<file path="config.mk">
export PLATFORM = ihp-sg13g2
export DESIGN_NAME = ex_mem_pipe_stage
export DESIGN_NICKNAME = d
export VERILOG_FILES = /design/src/rtl/ex_mem_pkg.sv /design/src/rtl/pipe_skid_reg.sv /design/src/rtl/ex_mem_pipe_stage.sv
export SDC_FILE = /design/constraint.sdc
export NUM_CORES = 1
export LEC_CHECK = 0
export ABC_AREA = 1
export BUFFER_PORTS_ARGS = -buffer_cell sg13g2_buf_2
export CORE_MARGIN = 30
export CORE_UTILIZATION = 33
export DETAILED_ROUTE_END_ITERATION = 6
export PLACE_DENSITY = 0.58
export SYNTH_ARGS = -nofsm -noshare
export SYNTH_HDL_FRONTEND = slang
export SYNTH_SLANG_ARGS = --single-unit
</file>
<file path="constraint.sdc">
create_clock -name clk -period 7 [get_ports clk]
set_clock_uncertainty 0.1 [all_clocks]
set_input_delay 0.7 -clock clk [delete_from_list [all_inputs] [get_ports clk]]
set_output_delay 0.7 -clock clk [all_outputs]
set_load 0.01 [all_outputs]
</file>
<file path="src/rtl/ex_mem_pkg.sv">
// ex_mem_pkg: shared definitions for the EX->M pipeline boundary.
//   - Bit offsets and widths of the EX payload bus. Fields are listed LSB
//     first: rd_wen, wb_sel, jalr, jal, mem_write, branch, rs2_raddr,
//     rs1_raddr, rd_waddr, instr, alu_result, rs2_rdata, imm, pc.
//   - ex_bus_w(): total payload width for a given XLEN / RA_W.
//   - wb_sel encodings and the skid-register occupancy states.
package ex_mem_pkg;

    // Fixed-position control bits at the bottom of the bus.
    localparam int RD_WEN_OFF    = 0;
    localparam int WB_SEL_OFF    = 1;
    localparam int WB_SEL_W      = 2;
    localparam int JALR_OFF      = 3;
    localparam int JAL_OFF       = 4;
    localparam int MEM_WRITE_OFF = 5;
    localparam int BRANCH_OFF    = 6;
    localparam int RS2_RADDR_OFF = 7;
    localparam int INSTR_W       = 32;
    localparam int FUNCT3_LSB    = 12;  // funct3 = instr[14:12]
    localparam int FUNCT3_W      = 3;

    // Offsets that depend on the register-address and datapath widths.
    function automatic int rs1_raddr_off(input int ra_w);
        return RS2_RADDR_OFF + ra_w;
    endfunction

    function automatic int rd_waddr_off(input int ra_w);
        return RS2_RADDR_OFF + 2 * ra_w;
    endfunction

    function automatic int instr_off(input int ra_w);
        return RS2_RADDR_OFF + 3 * ra_w;
    endfunction

    function automatic int alu_result_off(input int ra_w);
        return instr_off(ra_w) + INSTR_W;
    endfunction

    function automatic int rs2_rdata_off(input int xlen, input int ra_w);
        return alu_result_off(ra_w) + xlen;
    endfunction

    function automatic int imm_off(input int xlen, input int ra_w);
        return alu_result_off(ra_w) + 2 * xlen;
    endfunction

    function automatic int pc_off(input int xlen, input int ra_w);
        return alu_result_off(ra_w) + 3 * xlen;
    endfunction

    // 4*XLEN + 32 + 3*RA_W + 7
    function automatic int ex_bus_w(input int xlen, input int ra_w);
        return pc_off(xlen, ra_w) + xlen;
    endfunction

    typedef enum logic [1:0] {
        WB_PC4 = 2'd0,
        WB_MEM = 2'd1,
        WB_ALU = 2'd2,
        WB_IMM = 2'd3
    } wb_sel_e;

    // Occupancy of the main/skid register pair, decoded from the valid bits.
    typedef enum logic [1:0] {
        SKID_EMPTY = 2'd0,
        SKID_BUSY  = 2'd1,
        SKID_FULL  = 2'd2
    } skid_state_e;

endpackage

</file>
<file path="src/rtl/pipe_skid_reg.sv">
// pipe_skid_reg: 2-entry valid/ready register slice (main + skid).
//   The main register drives the outputs; the skid register catches the
//   beat accepted in the cycle the consumer stalls, so in_ready_o can be a
//   flop and never depends combinationally on out_ready_i.
// Ports:
//   clk, rst_n (synchronous, active-low), flush_i (drop everything)
//   in_valid_i / in_ready_o / in_data_i    : upstream handshake + data
//   out_valid_o / out_ready_i / out_data_o : downstream handshake + data
module pipe_skid_reg
    import ex_mem_pkg::*;
#(
    parameter int W = 8
) (
    input  logic         clk,
    input  logic         rst_n,
    input  logic         flush_i,
    input  logic         in_valid_i,
    output logic         in_ready_o,
    input  logic [W-1:0] in_data_i,
    output logic         out_valid_o,
    input  logic         out_ready_i,
    output logic [W-1:0] out_data_o
);

    logic         main_valid_q, main_valid_d;
    logic         skid_valid_q, skid_valid_d;
    logic         in_ready_q,   in_ready_d;
    logic [W-1:0] main_data_q,  main_data_d;
    logic [W-1:0] skid_data_q,  skid_data_d;

    logic        accept;
    logic        out_hs;
    skid_state_e state;

    assign accept = in_valid_i & in_ready_q;
    assign out_hs = main_valid_q & out_ready_i;

    always_comb begin
        if (!main_valid_q)     state = SKID_EMPTY;
        else if (skid_valid_q) state = SKID_FULL;
        else                   state = SKID_BUSY;
    end

    always_comb begin
        // NOTE: every output of this block gets a hold default first, so a
        // path that does not assign it cannot infer a latch.
        main_valid_d = main_valid_q;
        skid_valid_d = skid_valid_q;
        main_data_d  = main_data_q;
        skid_data_d  = skid_data_q;

        if (flush_i) begin
            // Data is left stale; only the valid bits matter after a flush.
            main_valid_d = 1'b0;
            skid_valid_d = 1'b0;
        end else begin
            unique case (state)
                SKID_EMPTY: begin
                    if (accept) begin
                        main_valid_d = 1'b1;
                        main_data_d  = in_data_i;
                    end
                end
                SKID_BUSY: begin
                    if (out_hs && accept) begin
                        main_data_d = in_data_i;
                    end else if (out_hs) begin
                        main_valid_d = 1'b0;
                    end else if (accept) begin
                        skid_valid_d = 1'b1;
                        skid_data_d  = in_data_i;
                    end
                end
                SKID_FULL: begin
                    // in_ready is low here, so nothing new can arrive.
                    if (out_hs) begin
                        main_data_d  = skid_data_q;
                        skid_valid_d = 1'b0;
                    end
                end
                default: begin
                end
            endcase
        end

        in_ready_d = !skid_valid_d;
    end

    always_ff @(posedge clk) begin
        if (!rst_n) begin
            // NOTE: payload registers are reset too, so the outputs read a
            // defined zero after reset instead of stale data.
            main_valid_q <= 1'b0;
            skid_valid_q <= 1'b0;
            in_ready_q   <= 1'b1;
            main_data_q  <= '0;
            skid_data_q  <= '0;
        end else begin
            // NOTE: non-blocking assignments so every flop samples the
            // pre-edge values regardless of statement order.
            main_valid_q <= main_valid_d;
            skid_valid_q <= skid_valid_d;
            in_ready_q   <= in_ready_d;
            main_data_q  <= main_data_d;
            skid_data_q  <= skid_data_d;
        end
    end

    assign in_ready_o  = in_ready_q;
    assign out_valid_o = main_valid_q;
    assign out_data_o  = main_data_q;

endmodule

</file>
<file path="src/rtl/ex_mem_pipe_stage.sv">
// ex_mem_pipe_stage: EX->M pipeline boundary of the RV32 core.
//   Registers the EX payload through a 2-entry skid slice, computes the
//   branch target pc + (imm << BR_IMM_SHIFT) on the incoming payload and
//   carries it with the entry, gates the write enables with the entry valid
//   and counts back-pressure cycles in a saturating counter.
// Ports:
//   clk, rst_n (synchronous, active-low), flush_i (redirect kill)
//   in_valid_i / in_ready_o / ex_bus_i       : EX side
//   out_valid_o / out_ready_i / m_bus_o      : M side
//   pc_branch_o, funct3_o, rd_wen_o, mem_write_o : decoded held entry
//   stall_cnt_o : cycles with out_valid_o=1 and out_ready_i=0 (saturating)
module ex_mem_pipe_stage
    import ex_mem_pkg::*;
#(
    parameter int XLEN         = 32,
    parameter int RA_W         = 5,
    parameter int BR_IMM_SHIFT = 0,
    parameter int CNT_W        = 16,
    parameter int EX_BUS_W     = ex_bus_w(XLEN, RA_W)
) (
    input  logic                clk,
    input  logic                rst_n,
    input  logic                flush_i,
    input  logic                in_valid_i,
    output logic                in_ready_o,
    input  logic [EX_BUS_W-1:0] ex_bus_i,
    output logic                out_valid_o,
    input  logic                out_ready_i,
    output logic [EX_BUS_W-1:0] m_bus_o,
    output logic [XLEN-1:0]     pc_branch_o,
    output logic [2:0]          funct3_o,
    output logic                rd_wen_o,
    output logic                mem_write_o,
    output logic [CNT_W-1:0]    stall_cnt_o
);

    localparam int PC_OFF    = pc_off(XLEN, RA_W);
    localparam int IMM_OFF   = imm_off(XLEN, RA_W);
    localparam int INSTR_OFF = instr_off(RA_W);
    localparam int SLICE_W   = EX_BUS_W + XLEN;

    localparam logic [CNT_W-1:0] CNT_MAX = {CNT_W{1'b1}};

    logic [XLEN-1:0]    in_pc;
    logic [XLEN-1:0]    in_imm_shifted;
    logic [XLEN-1:0]    in_pc_branch;
    logic [SLICE_W-1:0] slice_in;
    logic [SLICE_W-1:0] slice_out;

    logic [CNT_W-1:0] stall_cnt_q, stall_cnt_d;

    // Branch target is computed on the EX side so the M side sees a plain
    // register; the shift drops imm's upper bits and the add wraps.
    assign in_pc          = ex_bus_i[PC_OFF +: XLEN];
    assign in_imm_shifted = ex_bus_i[IMM_OFF +: XLEN] << BR_IMM_SHIFT;
    assign in_pc_branch   = in_pc + in_imm_shifted;
    assign slice_in       = {in_pc_branch, ex_bus_i};

    pipe_skid_reg #(
        .W (SLICE_W)
    ) u_skid (
        .clk         (clk),
        .rst_n       (rst_n),
        .flush_i     (flush_i),
        .in_valid_i  (in_valid_i),
        .in_ready_o  (in_ready_o),
        .in_data_i   (slice_in),
        .out_valid_o (out_valid_o),
        .out_ready_i (out_ready_i),
        .out_data_o  (slice_out)
    );

    assign m_bus_o     = slice_out[EX_BUS_W-1:0];
    assign pc_branch_o = slice_out[SLICE_W-1:EX_BUS_W];
    assign funct3_o    = m_bus_o[INSTR_OFF + FUNCT3_LSB +: FUNCT3_W];
    assign rd_wen_o    = m_bus_o[RD_WEN_OFF] & out_valid_o;
    assign mem_write_o = m_bus_o[MEM_WRITE_OFF] & out_valid_o;

    // Performance counter: flush does not touch it, only reset does.
    always_comb begin
        stall_cnt_d = stall_cnt_q;
        if (out_valid_o && !out_ready_i && (stall_cnt_q != CNT_MAX)) begin
            stall_cnt_d = stall_cnt_q + CNT_W'(1);
        end
    end

    always_ff @(posedge clk) begin
        if (!rst_n) begin
            stall_cnt_q <= '0;
        end else begin
            stall_cnt_q <= stall_cnt_d;
        end
    end

    assign stall_cnt_o = stall_cnt_q;

endmodule

</file>
==> results.rst, run 1 <==
.. list-table::
   :header-rows: 1

   * - Metric
     - Value
   * - Antenna viol nets, final
     - 0
   * - Worst path arrival time
     - 3.05 ns
   * - Register bit count reported by yosys
     - 447
   * - Synth area leaders
     - sg13g2_dfrbpq_1, sg13g2_a21oi_1, sg13g2_o21ai_1
   * - Max rail drop VDD
     - 0.00188 V
   * - Post-route clock period utilization
     - 42.6%
   * - Fraction of synthesized cell area in xor and xnor cells
     - 0.846%
   * - Synth warnings
     - 1
   * - Worst R2R Start
     - u_skid.out_valid_o$_SDFFE_PP0P_
   * - Worst setup path startpoint
     - ex_bus_i[150]
   * - Total number of clock tree sinks
     - 447
   * - Worst slew slack as a fraction of its limit
     - 89.5%
   * - Max-fanout violation count
     - 0
   * - Most used standard cells in the synthesized netlist
     - sg13g2_a21oi_1, sg13g2_dfrbpq_1, sg13g2_o21ai_1, sg13g2_inv_1, sg13g2_nor2_1
   * - DRC violations left
     - 0
   * - Drt pass-1 iters
     - 4
   * - Initial core utilization
     - 33.2%
   * - Placement row count
     - 91
   * - Wire length after detailed routing
     - 95400 microns
   * - Worst r2r dst
     - u_skid.out_data_o[55]$_SDFFE_PN0P_
   * - Portion of the post-synthesis area used by sequential elements
     - 55.5%
   * - Unique masters post-synth
     - 30
   * - Cell area power density
     - 125 nW/um^2
   * - Worst path depth
     - 31
   * - Top Family by Delay on Critical Path
     - simple AND/OR/NAND/NOR gates
   * - Half-perimeter wire length after detailed placement
     - 78900 microns
   * - Number of antenna violations at the first check in global routing
     - 0
   * - Horizontal die dimension
     - 406 microns
   * - Hold Path Class
     - register to register
   * - Count of final max-slew check failures
     - 0
   * - Final global-route overflow total
     - 0
   * - Synthesized area per cell
     - 15.5 sq um
   * - Count of max-cap constraint violations
     - 0
   * - GP Congestion
     - 0.575
   * - Die Y-Extent
     - 406 microns
   * - Simple logic cell fraction of the synthesized area
     - 9.82%
   * - Clock transition at the register clock pins on the worst setup and hold paths after CTS
     - 0.02 ns
   * - Number of H-tree levels
     - 3
   * - Library cell with the largest summed area after synthesis
     - sg13g2_dfrbpq_1
   * - Final instance count without filler cells
     - 3547
   * - Post-cts sizing count
     - 0
   * - Worst Tran Pin Value
     - 0.264 ns
   * - Top-Level Pins
     - 424
   * - Number of antenna cells inserted
     - 0
   * - Port Buffers
     - 423
   * - Post-layout nets
     - 3735
   * - Filler cell count in the final layout
     - 7463
   * - Wire length of the first global-routing pass
     - 140000 microns
   * - Run status
     - finished clean
   * - Pin count of the biggest net entering global routing
     - 9
   * - Leak
     - 4.53 uW
   * - Number of global-route vias before repair
     - 19.7k
   * - Area of the core
     - 119000 sq um
   * - Most common cell in the synthesized netlist
     - sg13g2_a21oi_1
   * - Source-to-sink clock delay at the later pin of the worst-skew pair
     - 0.30 ns
   * - Layout cell share with drive strength beyond 1
     - 14.7%
   * - Area grow syn2layout
     - 26.1%
   * - Largest family of logic cells by synthesized area
     - compound AO/OA/AOI/OAI gates
   * - Detailed Route Iter0 Violations
     - 805
   * - Proportion of synthesized area in mux cells
     - 0%
   * - Time the final worst path needs with I/O delays and setup
     - 2.98 ns
   * - Post-CTS Hold Fix Bufs
     - 0
   * - Final hold viol count
     - 0
   * - Post-route setup TNS
     - 0 ns
   * - Vias
     - 18.6k
   * - CP required
     - 7.08 ns
   * - Die outline area
     - 165000 sq um
   * - Worst-path cell with the longest stage delay
     - sg13g2_o21ai_1
   * - Synthesized-area fraction occupied by ao, oa, aoi and oai cells
     - 25.6%
   * - Number of buffers created by CTS
     - 65
   * - Setup repair after global routing missed its margin
     - no
   * - Crit path capture
     - u_skid.out_data_o[211]$_SDFFE_PN0P_
   * - Well tap count
     - 0
   * - Number of setup violations in the final report
     - 0
   * - Synthesized instance count
     - 2543
   * - Worst setup SP type
     - input port
   * - Area share of the largest cell type after synthesis
     - 55.5%
   * - Cell occurring most often along the worst timing path
     - sg13g2_nand2_2
   * - Largest incremental delay on the critical path
     - 0.19 ns
   * - Average vias per placed instance
     - 5.24
   * - Reg2reg path depth
     - 13
   * - GRT Util Overall
     - 7.38%
   * - CTS root buffer
     - sg13g2_buf_16
   * - Ys flop type
     - sg13g2_dfrbpq_1
   * - Netlist area before placement
     - 39400 sq um
   * - Wirelength per Cell
     - 26.9 microns
   * - Peak clock frequency supported by timing
     - 336 MHz
   * - Clock tree from TritonCTS
     - done
   * - Type of the worst setup path
     - input port to register
   * - Bufs and invs on worst path
     - 1
   * - Worst reg2reg setup slack
     - 4.26 ns
   * - Maximum buffer depth of the clock tree
     - 3
   * - Count of placed standard cells including taps
     - 3481
   * - CP max FO
     - 4
   * - Critical path capture point type
     - register
   * - Post-CTS setup buffer count
     - 0
flip-flops by register name (all words and copies together), names as in the netlist:
name                 count
u_skid.in_ready_o        1
u_skid.skid_valid_q      1
stall_cnt_o             16
u_skid.skid_data_q     214
u_skid.out_data_o      214
u_skid.out_valid_o       1
placed cells by master, fill, tap and decap left out, types with 18 or more instances in the layout:
| cell type | Yosys | layout |
|---|---|---|
| sg13g2_nor2b_1 | 18 | 18 |
| sg13g2_dfrbpq_1 | 447 | 447 |
| sg13g2_nand2_2 | 22 | 22 |
| sg13g2_tiehi | 1 | 447 |
| sg13g2_inv_1 | 262 | 263 |
| sg13g2_buf_1 | 191 | 282 |
| sg13g2_a21o_1 | 24 | 24 |
| sg13g2_nand2_1 | 127 | 127 |
| sg13g2_o21ai_1 | 431 | 431 |
| sg13g2_nor2_1 | 252 | 252 |
| sg13g2_buf_16 | 3 | 65 |
| sg13g2_a21oi_1 | 642 | 642 |
| sg13g2_buf_2 | 11 | 423 |
| sg13g2_nand3_1 | 25 | 25 |
routing by layer:
metal	track usage, %	vias up	routed length (microns)	share of wire [%]
Metal4	0	0	761	0.80
Metal3	13.9	119	48800	51
Metal2	15.7	8086	45900	48
Metal1	-	10400	-	-
Metal5	0	-	0	0
cell families (layout without fill, tap and decap cells):
kind of cell | after synthesis | count (layout)
compound gates | 1101 | 1101
simple gates | 494 | 494
buf+inv | 477 | 1035
flops | 447 | 447
xor+xnor | 23 | 23
other cells | 1 | 447
worst min-delay path by stage:
stage,startpoint,end,depth (start not counted)
floorplan,u_skid.skid_data_q[183]$_SDFFE_PN0P_,u_skid.skid_data_q[183]$_SDFFE_PN0P_,2
global placement,u_skid.skid_data_q[84]$_SDFFE_PN0P_,u_skid.skid_data_q[84]$_SDFFE_PN0P_,2
detailed placement,u_skid.skid_data_q[75]$_SDFFE_PN0P_,u_skid.skid_data_q[75]$_SDFFE_PN0P_,2
CTS,u_skid.skid_data_q[123]$_SDFFE_PN0P_,u_skid.skid_data_q[123]$_SDFFE_PN0P_,2
global route,u_skid.skid_data_q[166]$_SDFFE_PN0P_,u_skid.skid_data_q[166]$_SDFFE_PN0P_,2
finish,u_skid.skid_data_q[113]$_SDFFE_PN0P_,u_skid.skid_data_q[113]$_SDFFE_PN0P_,2
layout make-up:
type | count | area [sq um] | share of cell area [%]
inverters | 264 | 1450 | 2.91
clock buffers | 65 | 2950 | 5.93
clock inverters | 1 | 5.44 | 0.0109
tie cells | 447 | 3240 | 6.52
multi-input cells | 1618 | 14300 | 28.8
flip-flops and latches | 447 | 21900 | 44.0
repair buffers | 705 | 5880 | 11.8
report_power, final:
group	internal (uW)	switching, uW	total (uW)
registers	3600	36.3	3630
logic	163	281	445
clock network	1350	759	2110
total	5110	1080	6190
worst reg2reg max path: cells and delay by family (launching register included):
kind                   cells  stage delay, ns
and+or+nand+nor            3            0.60
DFF                        1            0.28
AOI/OAI and AO/OA          2            0.15
buffers and inverters      8            1.51
through the flow:
| step | hold WS (ns) | utilization, % | area (sq um) | worst slack (ns) | power, uW |
|---|---|---|---|---|---|
| 6_report | 0.186 | 41.9 | 49700 | 4.02 | 6190 |
| 5_1_grt | 0.203 | 41.9 | 49700 | 3.81 | 6390 |
| 4_1_cts | 0.191 | 41.9 | 49700 | 4.08 | 6240 |
| 3_5_place_dp | 0.182 | 39.4 | 46800 | 3.72 | 4110 |
| 3_3_place_gp | 0.178 | 39.4 | 46800 | 3.76 | 4110 |
| 2_1_floorplan | 0.167 | - | 42700 | 4.14 | 3900 |
Note: power is estimated with default switching activity, not from simulation.
==> run 2: changes to the inputs <==
==> constraint.sdc (replaced) <==
create_clock -name clk -period 2.8 [get_ports clk]
set_clock_uncertainty 0.1 [all_clocks]
set_input_delay 0.28 -clock clk [delete_from_list [all_inputs] [get_ports clk]]
set_output_delay 0.28 -clock clk [all_outputs]
set_load 0.01 [all_outputs]
==> results.rst, run 2 (synthesized netlist as in run 1, its figures left out) <==
.. list-table::
   :header-rows: 1

   * - Metric
     - Value
   * - Run status
     - finished clean
   * - Pin count of the biggest net entering global routing
     - 9 (unchanged)
   * - Setup repair after global routing missed its margin
     - no
   * - Time the final worst path needs with I/O delays and setup
     - 2.46 ns
   * - Number of buffers created by CTS
     - 65 (unchanged)
   * - Number of H-tree levels
     - 3 (unchanged)
   * - Switching component of the power
     - 2710 uW (+150%)
   * - Cell occurring most often along the worst timing path
     - sg13g2_nand2_1
   * - Final global-route overflow total
     - 0 (unchanged)
   * - Worst setup SP type
     - input port
   * - GRT Util Overall
     - 7.49% (+0.11 points)
   * - Count of placed standard cells including taps
     - 3503 (+0.63%)
   * - Type of the worst setup path
     - input port to register
   * - Worst slew slack as a fraction of its limit
     - 83.7% (-5.8 points)
   * - Maximum buffer depth of the clock tree
     - 3 (unchanged)
   * - Worst-path cell with the longest stage delay
     - sg13g2_o21ai_1
   * - Post-cts sizing count
     - 0 (unchanged)
   * - Post-layout instance area
     - 50400 sq um (+1.3%)
   * - Critical path capture point type
     - register
   * - GP Congestion
     - 0.580 (+0.71%)
   * - Net switching share of the total power
     - 17.5% (+0.063 points)
   * - Post-CTS Hold Fix Bufs
     - 23 (+23)
   * - Total number of clock tree sinks
     - 447 (unchanged)
   * - Part of the power in registers
     - 58.6% (about the same)
   * - Number of antenna cells inserted
     - 0 (unchanged)
   * - Number of global-route vias before repair
     - 19.7k (+0.051%)
   * - CP required
     - 2.87 ns (-4.21 ns)
   * - Layout cell share with drive strength beyond 1
     - 15.2% (+0.48 points)
   * - Number of cells traversed by the worst hold path
     - 3 (+1)
   * - Post-CTS setup buffer count
     - 0 (unchanged)
   * - Hold Path Class
     - input port to register
   * - Clock transition at the register clock pins on the worst setup and hold paths after CTS
     - 0.03 ns (about the same)
   * - Placed Instance Area
     - 47100 sq um (+0.60%)
   * - Filler cell count in the final layout
     - 7465 (+0.027%)
   * - Post-layout nets
     - 3780 (+1.2%)
   * - DRC violations left
     - 0 (unchanged)
   * - Post-route clock period utilization
     - 87.9%
   * - Placement row count
     - 91 (unchanged)
   * - Reg2reg path depth
     - 9 (-4)
   * - Proportion of power drawn by combinational gates
     - 7.4% (+0.2 points)
   * - Worst path arrival time
     - 2.53 ns (-0.52 ns)
   * - Drt pass-1 iters
     - 5 (+1)
   * - Worst Tran Pin Value
     - 0.409 ns (+0.145 ns)
   * - Final Total Pwr
     - 15500 uW (+150%)
   * - Internal portion of total power
     - 12800 uW (+150%)
   * - Area of the core
     - 119000 sq um (unchanged)
   * - Wire length of the first global-routing pass
     - 142000 microns (+1.1%)
   * - Average vias per placed instance
     - 5.25 (about the same)
   * - Area grow syn2layout
     - 27.7%
   * - Die outline area
     - 165000 sq um (unchanged)
   * - Most common library cell in the layout ignoring fill and taps
     - sg13g2_a21oi_1
   * - CTS root buffer
     - sg13g2_buf_16
   * - Count of final max-slew check failures
     - 0 (unchanged)
   * - Worst reg2reg setup slack
     - 0.55 ns (-3.71 ns)
   * - Cell area power density
     - 308 nW/um^2 (+150%)
   * - Detailed Route Iter0 Violations
     - 704 (-13%)
   * - Number of setup violations in the final report
     - 0 (unchanged)
   * - Well tap count
     - 0 (unchanged)
   * - Number of antenna violations at the first check in global routing
     - 0 (unchanged)
   * - Top-Level Pins
     - 424 (unchanged)
   * - Worst R2R Start
     - u_skid.out_valid_o$_SDFFE_PP0P_
   * - Worst r2r dst
     - u_skid.out_data_o[65]$_SDFFE_PN0P_
   * - Vias
     - 18.8k (+1.3%)
   * - Final hold viol count
     - 0 (unchanged)
   * - CP max FO
     - 3 (-1)
   * - Initial core utilization
     - 33.2% (unchanged)
   * - Max rail drop VDD
     - 0.00631 V (+240%)
   * - Source-to-sink clock delay at the later pin of the worst-skew pair
     - 0.30 ns (about the same)
   * - Worst setup path startpoint
     - ex_bus_i[150]
   * - Worst hold path endpoint
     - u_skid.skid_data_q[97]$_SDFFE_PN0P_
   * - Max-fanout violation count
     - 0 (unchanged)
   * - Clock tree from TritonCTS
     - done
   * - Wirelength per Cell
     - 27.0 microns (+0.35%)
   * - Port Buffers
     - 423 (unchanged)
   * - Peak clock frequency supported by timing
     - 406 MHz
   * - Wire length after detailed routing
     - 97000 microns (+1.6%)
   * - Startpoint of the tightest hold check path
     - ex_bus_i[97]
   * - Die Y-Extent
     - 406 microns (unchanged)
   * - Largest incremental delay on the critical path
     - 0.16 ns (-0.03 ns)
   * - Post-route setup TNS
     - 0 ns (unchanged)
   * - Antenna viol nets, final
     - 0 (unchanged)
   * - Commonest cells after routing, fill and taps aside
     - sg13g2_a21oi_1, sg13g2_dfrbpq_1, sg13g2_tiehi
   * - Half-perimeter wire length after detailed placement
     - 79700 microns (+0.98%)
   * - Leak
     - 4.50 uW (-0.71%)
   * - Count of max-cap constraint violations
     - 0 (unchanged)
   * - Horizontal die dimension
     - 406 microns (unchanged)
   * - Clk network pwr share
     - 34.0% (about the same)
   * - Final instance count without filler cells
     - 3592 (+1.3%)
run 2: how the worst max path moves through the flow:
stage                                          end  depth (start not counted)
3_3_place_gp   u_skid.out_data_o[212]$_SDFFE_PN0P_                         33
4_1_cts        u_skid.out_data_o[211]$_SDFFE_PN0P_                         31
2_1_floorplan  u_skid.out_data_o[207]$_SDFFE_PN0P_                         30
6_report       u_skid.out_data_o[212]$_SDFFE_PN0P_                         33
5_1_grt        u_skid.out_data_o[212]$_SDFFE_PN0P_                         33
3_5_place_dp   u_skid.out_data_o[212]$_SDFFE_PN0P_                         33
run 2: area by class of cell:
cell class,count,area [sq um],share of cell area (%)
multi-input combinational,1618,14300,28.4
clock inverter,1,5.44,0.0108
tie,447,3240,6.44
sequential,447,21900,43.5
inverter,264,1450,2.87
timing repair buffer,750,6540,13.0
clock buffer,65,2950,5.85
run 2: power by group through the flow:
stage | Combinational [uW] | Clock (uW) | Sequential [uW]
floorplan | 582 | 0 | 9170
global placement | 1130 | 0 | 9160
detailed placement | 1140 | 0 | 9160
CTS | 1160 | 5370 | 9100
global route | 1310 | 5610 | 9110
finish | 1150 | 5280 | 9090
run 2: routing by layer:
layer	GRT usage [%]	wire [microns]
Metal2	16.0	46900
Metal5	0	0
Metal3	14.0	49300
Metal4	0.0101	756
run 2: per-stage QoR:
step                      utilization (%)  setup WS, ns  hold WS, ns
after detailed placement             39.6        0.0291        0.181
after floorplan                         -         0.361        0.167
after global routing                 42.4        0.0464       0.0274
after CTS                            42.4         0.388      0.00186
after global placement               39.6        0.0459        0.179
final                                42.4         0.339       0.0980
run 2: worst max-delay path, delay by kind of cell:
kind                   cells  cell delay, ns
AO/OA/AOI/OAI              2            0.22
buffers and inverters      1            0.07
AND/OR/NAND/NOR           30            1.96
